[src/rtl/comparator_serial_sequencer.sv]
// Bit-serial magnitude comparison controller: walks an operand pair MSB first
// through one shared external 1-bit comparator and stops at the first differing bit.
module comparator_serial_sequencer #(
  parameter int DATA_WIDTH = 8
) (
  input  logic                  Clock_In,
  input  logic                  Reset_n_In,
  input  logic                  Start_In,
  input  logic                  Abort_In,
  input  logic [DATA_WIDTH-1:0] Data_A_In,
  input  logic [DATA_WIDTH-1:0] Data_B_In,
  output logic                  Comp_Enable_Out,
  output logic                  Comp_A_Out,
  output logic                  Comp_B_Out,
  input  logic                  Comp_gt_In,
  input  logic                  Comp_eq_In,
  input  logic                  Comp_lt_In,
  output logic                  Busy_Out,
  output logic                  Done_Out,
  output logic                  A_gt_B_Out,
  output logic                  A_eq_B_Out,
  output logic                  A_lt_B_Out,
  output logic                  Error_Out
);

  localparam int IDX_W = $clog2(DATA_WIDTH);
  localparam logic [IDX_W-1:0] IDX_MSB = IDX_W'(DATA_WIDTH - 1);

  typedef enum logic [1:0] {IDLE, COMPARE, DONE} state_t;

  state_t                  state, state_nxt;
  logic [DATA_WIDTH-1:0]   a_reg, b_reg;
  logic [IDX_W-1:0]        idx;
  logic                    load, dec, res_en;
  logic [3:0]              res_nxt;

  always_ff @(posedge Clock_In or negedge Reset_n_In) begin
    if (!Reset_n_In) state <= IDLE;
    else             state <= state_nxt;
  end

  // Abort wins over everything; any comparator answer that is not one-hot
  // (X/Z included, since case matching is exact) is reported as an error.
  always_comb begin
    state_nxt = state;
    load      = 1'b0;
    dec       = 1'b0;
    res_en    = 1'b0;
    res_nxt   = 4'b0000;
    case (state)
      IDLE: begin
        if (Start_In) begin
          load      = 1'b1;
          state_nxt = COMPARE;
        end
      end
      COMPARE: begin
        if (Abort_In) begin
          state_nxt = IDLE;
        end else begin
          case ({Comp_gt_In, Comp_eq_In, Comp_lt_In})
            3'b100: begin
              res_en    = 1'b1;
              res_nxt   = 4'b1000;
              state_nxt = DONE;
            end
            3'b001: begin
              res_en    = 1'b1;
              res_nxt   = 4'b0010;
              state_nxt = DONE;
            end
            3'b010: begin
              if (idx == '0) begin
                res_en    = 1'b1;
                res_nxt   = 4'b0100;
                state_nxt = DONE;
              end else begin
                dec = 1'b1;
              end
            end
            default: begin
              res_en    = 1'b1;
              res_nxt   = 4'b0001;
              state_nxt = DONE;
            end
          endcase
        end
      end
      DONE:    state_nxt = IDLE;
      default: state_nxt = IDLE;
    endcase
  end

  always_ff @(posedge Clock_In or negedge Reset_n_In) begin
    if (!Reset_n_In) begin
      a_reg      <= '0;
      b_reg      <= '0;
      idx        <= IDX_MSB;
      A_gt_B_Out <= 1'b0;
      A_eq_B_Out <= 1'b0;
      A_lt_B_Out <= 1'b0;
      Error_Out  <= 1'b0;
    end else begin
      if (load) begin
        a_reg      <= Data_A_In;
        b_reg      <= Data_B_In;
        idx        <= IDX_MSB;
        A_gt_B_Out <= 1'b0;
        A_eq_B_Out <= 1'b0;
        A_lt_B_Out <= 1'b0;
        Error_Out  <= 1'b0;
      end
      if (dec) idx <= idx - 1'b1;
      if (res_en) {A_gt_B_Out, A_eq_B_Out, A_lt_B_Out, Error_Out} <= res_nxt;
    end
  end

  assign Comp_Enable_Out = (state == COMPARE);
  assign Comp_A_Out      = (state == COMPARE) ? a_reg[idx] : 1'b0;
  assign Comp_B_Out      = (state == COMPARE) ? b_reg[idx] : 1'b0;
  assign Busy_Out        = (state != IDLE);
  assign Done_Out        = (state == DONE);

endmodule

[config.mk]
export PLATFORM = asap7
export DESIGN_NAME = comparator_serial_sequencer
export DESIGN_NICKNAME = d
export VERILOG_FILES = /design/src/rtl/comparator_serial_sequencer.sv
export SDC_FILE = /design/constraint.sdc
export NUM_CORES = 1
export LEC_CHECK = 0
export BUFFER_PORTS_ARGS = -buffer_cell BUFx2_ASAP7_75t_R
export CORE_ASPECT_RATIO = 0.5
export CORE_MARGIN = 2.5
export CORE_UTILIZATION = 50
export CORNER = BC
export DETAILED_ROUTE_END_ITERATION = 12
export GPL_ROUTABILITY_DRIVEN = 0
export GPL_TIMING_DRIVEN = 0
export PLACE_DENSITY = 0.72
export SLEW_MARGIN = 20
export SYNTH_ARGS = -nofsm -noshare
export SYNTH_HDL_FRONTEND = slang
export SYNTH_SLANG_ARGS = --single-unit
[constraint.sdc]
# times in ps, capacitances in fF
create_clock -name Clock_In -period 210 [get_ports Clock_In]
set_clock_uncertainty 20 [all_clocks]
set_input_delay 42 -clock Clock_In [delete_from_list [all_inputs] [get_ports Clock_In]]
set_output_delay 42 -clock Clock_In [all_outputs]
set_load 1 [all_outputs]
==> summary.txt, run 1 <==
Timing
  – Final hold vios: 0
  – Max frequency: 3850 MHz
  – Worst-Margin Slew: 86.4 ps
  – Final hold slack: roughly 1.9 ps
  – Max-slew headroom: approximately 73%
  – Post-layout worst setup margin: -49.7 ps
  – RSZ-0062 raised after global routing: yes
  – Final min period: 260 ps
  – Final setup viols: 2
  – Crit share post-route: 124%
  – Final Max Slew Viols: 0

Route
  – M2 Wirelength: between 150 and 200 µm
  – Antenna violation net count after detailed routing: 0
  – M3 WL: 178 µm
  – DRC Markers: 0
  – Initial DRT Pass Iterations: 3
  – Vias: approximately 1,500
  – Iter 0 DRT Violations: 28
  – Routed WL: ~430 µm
  – Drt wl/cell: 1.68 µm
  – Via density: between 5 and 6
  – Wire length on M4: around 54 µm

Finish
  – Area delta synth->final: 31.8%
  – Ratio of cells with drive above 1 in the final layout: a little under half
  – Fin nets: about 250
  – Commonest non-fill, non-tap cell in the layout: BUFx2
  – Final Instance Area: 27.1 µm²
  – Final Non-Filler Cells: about 260
  – Fillcell total: approximately 220
  – N_diodes: 0
  – Most frequent cells in the layout: BUFx2 (45), DFFASRHQNx1 (25), TIEHIx1 (25)

Job
  – Max-Cap Viols: 0

Synth
  – Synthesized flop and latch total: 25
  – Synth top area share: between 40% and 50%
  – Synth cell types: 33
  – Cell taking the most area after synthesis: DFFASRHQNx1
  – Largest cells by area after synthesis: DFFASRHQNx1 (46%), AO21x1 (8.1%), AND2x2 (5.1%), NOR2x1 (4.7%), INVx1 (4.2%)
  – Synth warnings: 1
  – Avg Cell Area, Syn: 0.142 µm²
  – Seq/Total Area, Yosys: 46.0%
  – Synthesized area: roughly 21 µm²
  – Top FF cell, synth: DFFASRHQNx1
  – Ys async rst share: between 90% and 100%
  – Syn Inst Count: around 150

Critical path
  – Data arrival, critical path: a little under 200 ps
  – CP Launch Type: register
  – Worst Reg-to-Reg Cells: 5
  – Critical R2R Launch: state[0]$_DFFE_PN0P_
  – Setup crit end kind: output pin
  – Setup CP Type: reg -> out
  – Flop-to-flop setup slack: about 20 ps
  – Worst path required time: ~150 ps
  – Reg2reg end: a_reg[1]$_DFFE_PN0P_
  – CP max FO: 7
  – End of the critical path: Comp_A_Out
  – CP startpoint: idx[0]$_DFFE_PN1P_

Power and ir drop
  – Sw frac: a little under a third
  – Pint: between 0.3 and 0.4 mW
  – NetSw: about 0.14 mW
  – Power, Total: 0.451 mW
  – Static Leakage: 15.2 nW
  – PwrDens: roughly 17,000 nW/µm²
  – Maximum VDD drop: approximately 4.2 mV
  – Sequential cell fraction of total power: a little over two fifths
  – Clock power share: about a quarter
  – Comb power frac: between 30% and 40%

Global route
  – Pin count of the biggest net entering global routing: 26
  – Total GRT Usage: approximately 4%
  – Number of global-route vias before repair: roughly 1,500
  – Total grt overflow: 0
  – Global-route wire length before repair: ~720 µm

Floorplanning
  – Core ar.: slightly below 40 µm²
  – Die W: 14.1 µm
  – Placement Rows: 16
  – Starting Density: 52.9%
  – Vert. Die Dim: roughly 9.5 µm
  – IO Pins: 32
  – Die area: between 100 and 150 µm²

Place
  – Pre-CTS WS: -5.49 ps
  – DPL Wire Length: approximately 330 µm
  – Buffers on Ports: 31
  – Placed cell count: between 200 and 250
  – Placed cell areas: approximately 25 µm²

CTS
  – TritonCTS Sinks: 25
  – CTS buffer count: 3
  – Clock buffer depth: 2
  – CTS Root Cell: BUFx2
  – Clk slew on worst S/H paths: 33 ps
  – H-tree levels: 1
  – CTS tree: done
  – Worst-skew pair later-pin latency: about 38 ps

Min path
  – Hold Path Class: in -> async

Run status
  – Violated checks: setup timing
  – Status: finished with violations
-- how the worst min path moves through the flow --
| stage | start | end | slack, ps | cells after the start |
|---|---|---|---|---|
| floorplan | Reset_n_In | idx[0]$_DFFE_PN1P_ | -4 | 0 |
| global placement | b_reg[7]$_DFFE_PN0P_ | b_reg[7]$_DFFE_PN0P_ | 28 | 2 |
| detailed placement | a_reg[3]$_DFFE_PN0P_ | a_reg[3]$_DFFE_PN0P_ | 28 | 2 |
| CTS | Comp_lt_In | A_gt_B_Out$_DFFE_PN0P_ | 1 | 3 |
| global route | Comp_lt_In | A_gt_B_Out$_DFFE_PN0P_ | 0.8 | 3 |
| finish | Reset_n_In | a_reg[0]$_DFFE_PN0P_ | 2 | 2 |
-- layer usage --
| layer | share of wire, % | vias to the layer above | global-route usage (%) |
|---|---|---|---|
| M1 | - | 604 | - |
| M2 | 39 | 778 | 8.91 |
| M3 | 41 | 82 | 7.18 |
| M4 | 13 | 22 | 2.25 |
| M5 | 7.4 | 0 | 1.93 |
| M6 | 0 | 0 | 0 |
| M7 | 0 | - | 0 |
-- cells by family (layout without fill, tap and decap cells) --
group / after synthesis / after routing / synth area share, %
AO/OA/AOI/OAI: 35 / 35 / 16.9
other: 1 / 25 / 0.212
buffers and inverters: 28 / 83 / 9.20
AND/OR/NAND/NOR: 54 / 54 / 26.1
flip-flops: 25 / 25 / 46.0
XOR/XNOR: 2 / 2 / 1.56
-- Yosys cell counts (3+ instances only) --
cell type     n
DFFASRHQNx1  25
INVx1        20
AO21x1       19
AND2x2       12
NOR2x1       11
NAND2x1       9
OA211x2       6
OR2x2         5
OR3x1         4
OA21x2        3
-- repair_timing --
action                                  CTS  global route
cloned                                    1             0
resized for setup                         4             2
hold endpoints to repair                 32             0
setup buffers                             7             1
pin swaps                                 0             2
endpoints found under the setup margin    4             3
hold buffers                             11             0
-- critical path, stage by stage, from the launching register on --
cell         delay (ps)
DFFASRHQNx1          48
BUFx6f               19
BUFx6f               14
NAND2x1               8
OA211x2              20
OR3x1                12
AND4x2               25
BUFx3                13
-- metrics by stage --
step	TNS (ps)	util, %
6_report	-98.4	69.7
3_5_place_dp	-10.7	63.8
5_1_grt	-111	69.7
4_1_cts	-95.4	69.1
3_3_place_gp	-12.0	63.8
2_1_floorplan	0	-
-- final cells by class --
type	count	area (µm²)	share of cell area, %
buffer	8	1.02	3.76
tie	25	1.09	4.03
inverter	20	0.904	3.33
timing repair buffer	51	4.02	14.8
clock buffer	4	0.452	1.66
tap	32	0.933	3.44
sequential	25	9.48	34.9
multi-input combinational	91	9.24	34.0
-- power groups by stage --
stage	registers (mW)	logic (mW)	clock network (mW)
4_1_cts	0.194	0.147	0.110
6_report	0.194	0.148	0.109
3_3_place_gp	0.200	0.131	0
3_5_place_dp	0.200	0.132	0
5_1_grt	0.196	0.156	0.113
2_1_floorplan	0.197	0.102	0
Note: power is estimated with default switching activity, not from simulation.
==> inputs of run 2 (changes only) <==
Settings changed: CORE_MARGIN 2.5 to 0.75.
==> run 2 against run 1 <==
  * The flow still finishes with violations (setup timing)
  * First-iteration DRC count grew 39%
  * Sequential share of layout area up 0.075 points
  * Combinational power about the same
  * Critical path depth unchanged
  * Core utilization decreased by 0.15 points
  * Final area decreased by 0.22%
  * Sequential power hardly changed
  * Non-clock buffer count down 1
==> summary.txt, run 2 (synthesis results as in run 1) <==
Floorplanning
  – Core ar.: ~39 µm²
  – Vert. Die Dim: ~6.0 µm
  – Die area: about 64 µm²
  – Placement Rows: 16
  – IO Pins: 32
  – Die W: about 11 µm
  – Starting Density: between 50% and 60%

Timing
  – Max frequency: approximately 3900 MHz
  – RSZ-0062 raised after global routing: yes
  – Final hold vios: 0
  – Worst-Margin Slew: 87.3 ps
  – Crit share post-route: 121%
  – Max-slew headroom: 72.7%
  – Post-layout worst setup margin: -45.0 ps
  – Final setup viols: 2
  – Final min period: around 250 ps
  – Final Max Slew Viols: 0

Finish
  – Fillcell total: 200
  – Fin nets: between 200 and 250
  – Final Instance Area: 27.1 µm²
  – Core Util, Final: between 60% and 70%
  – N_diodes: 0
  – Area delta synth->final: 31.5%
  – Commonest non-fill, non-tap cell in the layout: BUFx2
  – Most frequent cells in the layout: BUFx2 (46), DFFASRHQNx1 (25), TIEHIx1 (25)
  – Ratio of cells with drive above 1 in the final layout: a little under half

Route
  – Wire length on M4: 32 µm
  – Drt wl/cell: approximately 1.5 µm
  – Routed WL: about 370 µm
  – Initial DRT Pass Iterations: 4
  – DRC Markers: 0
  – M2 Wirelength: 155 µm
  – Vias: ~1,500
  – M3 WL: 166 µm
  – Antenna violation net count after detailed routing: 0
  – Iter 0 DRT Violations: 39
  – Via density: a little under 6

Run status
  – Violated checks: setup timing
  – Status: finished with violations

Global route
  – Total grt overflow: 0
  – Total GRT Usage: under 10%
  – Global-route wire length before repair: 613 µm
  – Number of global-route vias before repair: 1,473
  – Pin count of the biggest net entering global routing: 26

CTS
  – H-tree levels: 1
  – Worst-skew pair later-pin latency: around 37 ps
  – CTS Root Cell: BUFx2
  – TritonCTS Sinks: 25
  – CTS buffer count: 3
  – Clock buffer depth: 2
  – CTS tree: done
  – Clk slew on worst S/H paths: between 30 and 40 ps

Critical path
  – Flop-to-flop setup slack: between 15 and 20 ps
  – Critical R2R Launch: idx[0]$_DFFE_PN1P_
  – Data arrival, critical path: 193 ps
  – Worst Reg-to-Reg Cells: 7
  – Setup crit end kind: output pin
  – Setup CP Type: reg -> out
  – CP max FO: 7
  – Reg2reg end: Error_Out$_DFFE_PN0P_
  – Worst path required time: 148 ps
  – CP Launch Type: register

Place
  – DPL Wire Length: around 270 µm
  – Placed cell areas: approximately 25 µm²
  – Buffers on Ports: 31

Job
  – Max-Cap Viols: 0

Power and ir drop
  – Static Leakage: ~15 nW
  – PwrDens: 15,600 nW/µm²
  – Maximum VDD drop: 5.40 mV

Min path
  – Hold Path Class: in -> async
## run 2: cell count changes in the layout (fill, tap and decap cells not counted), sizes merged
| cell | before | now |
|---|---|---|
| BUF | 63 | 62 |
## run 2: worst max-delay path by stage
| stage | cells past startpoint | slack (ps) | endpoint | startpoint |
|---|---|---|---|---|
| 2_1_floorplan | 6 | 12 | Comp_A_Out | idx[0]$_DFFE_PN1P_ |
| 3_3_place_gp | 7 | -6 | Comp_B_Out | idx[0]$_DFFE_PN1P_ |
| 3_5_place_dp | 7 | -6 | Comp_A_Out | idx[0]$_DFFE_PN1P_ |
| 4_1_cts | 7 | -44 | Comp_A_Out | idx[0]$_DFFE_PN1P_ |
| 5_1_grt | 7 | -51 | Comp_A_Out | idx[0]$_DFFE_PN1P_ |
| 6_report | 7 | -45 | Comp_B_Out | idx[0]$_DFFE_PN1P_ |
## run 2: layout make-up
type                       count  area [µm²]  area share, %
buffer                         8        1.02           3.77
clock buffer                   4       0.292           1.08
inverter                      20       0.889           3.28
multi-input combinational     91        9.42           34.8
sequential                    25        9.48           35.0
tap                           32       0.933           3.44
tie                           25        1.09           4.04
timing repair buffer          50        3.97           14.6
## run 2: worst max-delay path: stages, from the launching register on
cell and delay [ps]:
DFFASRHQNx1 47, BUFx6f 16, BUFx12f 14, BUFx6f 13, OA21x2 16, OR3x1 11, AND4x2 25, BUFx3 13
## run 2: metal layers
metal	part of all wire [%]	GRT usage (%)
M2	42	17.6
M3	45	14.9
M4	8.6	2.93
M5	4.3	2.58
M6	0	0
M7	0	0
## run 2: where the power goes
part	switching [mW]	total, mW	internal (mW)	leakage, nW
sequential	0.0189	0.195	0.176	2.85
clock	0.0548	0.0804	0.0257	0.174
combinational	0.0665	0.148	0.0816	12.2
total	0.140	0.424	0.284	15.2
## run 2: through the flow
step	std cells	worst slack (ps)	hold WS (ps)	power, mW	setup TNS [ps]
final	255	-45.0	1.04	0.424	-89.6
after global routing	255	-50.9	1.99	0.437	-102
after CTS	252	-44.4	2.49	0.421	-88.5
after detailed placement	232	-5.61	27.6	0.331	-10.9
after global placement	232	-5.62	27.6	0.330	-11.2
after floorplan	169	11.6	-3.79	0.300	0
## run 2: repair_timing
action / CTS / global route
resized for setup: 5 / 2
setup endpoints to repair: 3 / 3
setup buffers: 5 / 3
endpoints found under the hold margin: 32 / 0
hold buffers: 11 / 0
pin swaps: 6 / 11
==> inputs of run 3 (changes only) <==
Settings changed: CELL_PAD_IN_SITES_DETAIL_PLACEMENT set to 0, CELL_PAD_IN_SITES_GLOBAL_PLACEMENT set to 2, CORE_UTILIZATION 50 to 36, PLACE_DENSITY 0.72 to 0.77.
==> run 3 against run 2 <==
  * The run still ends with setup timing unresolved
  * Die area grew 31%
  * Sequential power is essentially flat
  * Power grew 10%
  * Sequential cell count is the same
  * Sequential share of layout area shrank 0.57 points
  * Register-to-register slack is essentially flat
  * Non-clock buffer count grew 2
  * Worst hold slack lost 0.59 ps
  * Highest routed layer unchanged
  * First-iteration DRC count grew 2.6%
  * Wire length grew 8.9%
==> summary.txt, run 3 (synthesis results as in run 1) <==
Min path
  – Hold Path Class: in -> reg
  – Min-delay src: Comp_eq_In
  – Hold Crit Depth: 3
  – Hold path endpoint: A_lt_B_Out$_DFFE_PN0P_

Finish
  – Ratio of cells with drive above 1 in the final layout: 45.8%
  – Area delta synth->final: 33.7%
  – Fin nets: about 250
  – Final Instance Area: around 28 µm²
  – Commonest non-fill, non-tap cell in the layout: BUFx2
  – N_diodes: 0
  – Most frequent cells in the layout: BUFx2 (44), DFFASRHQNx1 (25), TIEHIx1 (25)
  – Core Util, Final: around 50%

Global route
  – GR Util M2: 15.3%
  – GR peak layer: M2
  – Pin count of the biggest net entering global routing: 26
  – Total grt overflow: 0
  – Number of global-route vias before repair: 1,521
  – Routing usage on M4: roughly 2.0%
  – Global-route wire length before repair: 676 µm
  – Total GRT Usage: ~6.2%
  – M3 usage: a little under an eighth

Route
  – Drt wl/cell: about 1.5 µm
  – DRC Markers: 0
  – Routed WL: 404 µm
  – Iter 0 DRT Violations: 40
  – Vias: 1,512
  – Via density: approximately 5.7
  – Initial DRT Pass Iterations: 3
  – Antenna violation net count after detailed routing: 0

CTS
  – Clk slew on worst S/H paths: between 20 and 25 ps
  – CTS Root Cell: BUFx4
  – Clock buffer depth: 2
  – H-tree levels: 1
  – Worst-skew pair later-pin latency: approximately 40 ps
  – CTS tree: done
  – CTS buffer count: 3
  – TritonCTS Sinks: 25

Critical path
  – Worst Reg-to-Reg Cells: 7
  – Critical R2R Launch: idx[0]$_DFFE_PN1P_
  – Data arrival, critical path: just under 200 ps
  – Cell family with most CP delay: buffers and inverters
  – CP max-delay cell: DFFASRHQNx1
  – Reg2reg end: Error_Out$_DFFE_PN0P_
  – CP max FO: 8
  – Crit path buf inv count: 3
  – CP Launch Type: register
  – Cell-by-cell trace of the critical path: BUFx6f -> BUFx4f -> NAND2x1 -> OA21x2 -> OR3x1 -> AND4x2 -> BUFx3
  – Setup crit end kind: output pin
  – Flop-to-flop setup slack: between 15 and 20 ps
  – Worst path required time: around 150 ps
  – CP max stage delay: 44 ps
  – Setup CP Type: reg -> out

Timing
  – RSZ-0062 raised after global routing: yes
  – Worst-Margin Slew: roughly 90 ps
  – Crit share post-route: 123%
  – Post-layout worst setup margin: -47.8 ps
  – Final min period: ~260 ps
  – Max frequency: roughly 3900 MHz
  – Final Max Slew Viols: 0
  – Max-slew headroom: a little under three quarters
  – Final hold vios: 0
  – Final setup viols: 2

Run status
  – Status: finished with violations
  – Violated checks: setup timing

Floorplanning
  – Placement Rows: 19
  – Die W: between 10 and 15 µm
  – Starting Density: a little under two fifths
  – Vert. Die Dim: a little under 7 µm
  – Core ar.: 54.9 µm²
  – IO Pins: 32
  – Die area: 83.5 µm²

Place
  – Buffers on Ports: 31
  – Placed cell areas: about 25 µm²
  – DPL Wire Length: ~290 µm

Power and ir drop
  – PwrDens: approximately 17,000 nW/µm²
  – Static Leakage: 15.3 nW
  – Maximum VDD drop: roughly 6.2 mV

Job
  – Max-Cap Viols: 0
run 3: changes by cell type in the layout (fill, tap and decap cells not counted), sizes merged:
cell and delta:
BUF +2
run 3: area by class of cell:
type | instances | area, µm²
plain buffers | 8 | 1.02
clock buffers | 4 | 0.539
fillers | 334 | 27.3
inverters | 20 | 0.889
multi-input cells | 91 | 9.36
flip-flops and latches | 25 | 9.48
well taps | 38 | 1.11
tie cells | 25 | 1.09
repair buffers | 52 | 4.05
run 3: per-stage QoR:
stage	std cells	setup slack (ps)	total power, mW	hold WS (ps)	TNS (ps)
floorplan	169	11.6	0.300	-3.79	0
global placement	238	-6.49	0.332	28.1	-12.6
detailed placement	238	-5.91	0.333	28.3	-11.7
CTS	262	-48.9	0.470	0.300	-97.6
global route	263	-53.2	0.483	0.110	-105
finish	263	-47.8	0.467	0.450	-95.3
run 3: report_power, final:
part	leakage (nW)	switching, mW	total [mW]	internal (mW)
combinational	12.0	0.0673	0.149	0.0815
sequential	2.85	0.0187	0.195	0.176
clock	0.457	0.0569	0.124	0.0666
total	15.3	0.143	0.467	0.324
run 3: worst max-delay path by stage:
stage / to / slack [ps] / depth (start not counted) / from
2_1_floorplan: Comp_A_Out / 12 / 6 / idx[0]$_DFFE_PN1P_
3_3_place_gp: Comp_A_Out / -6 / 7 / idx[0]$_DFFE_PN1P_
3_5_place_dp: Comp_A_Out / -6 / 7 / idx[0]$_DFFE_PN1P_
4_1_cts: Comp_A_Out / -49 / 7 / idx[0]$_DFFE_PN1P_
5_1_grt: Comp_A_Out / -53 / 7 / idx[0]$_DFFE_PN1P_
6_report: Comp_A_Out / -48 / 7 / idx[0]$_DFFE_PN1P_
run 3: metal layers:
metal  vias to the layer above  wire length, µm  part of all wire [%]
M1                         606                -                     -
M2                         833              196                    49
M3                          54              180                    45
M4                          19               16                   4.0
M5                           0               11                   2.7
M6                           0                0                     0
M7                           -                0                     0
run 3: worst min-delay path, delay by kind of cell:
family | cells | cell delay (ps)
compound gates | 1 | 5
simple gates | 1 | 13
buf+inv | 1 | 15
run 3: timing repair:
action / 4_1_cts / 5_1_grt
endpoints found under the setup margin: 4 / 2
setup buffers: 7 / 0
cloned: 1 / 0
hold endpoints to repair: 33 / 1
resized for setup: 7 / 1
pin swaps: 4 / 6
hold buffers: 12 / 1
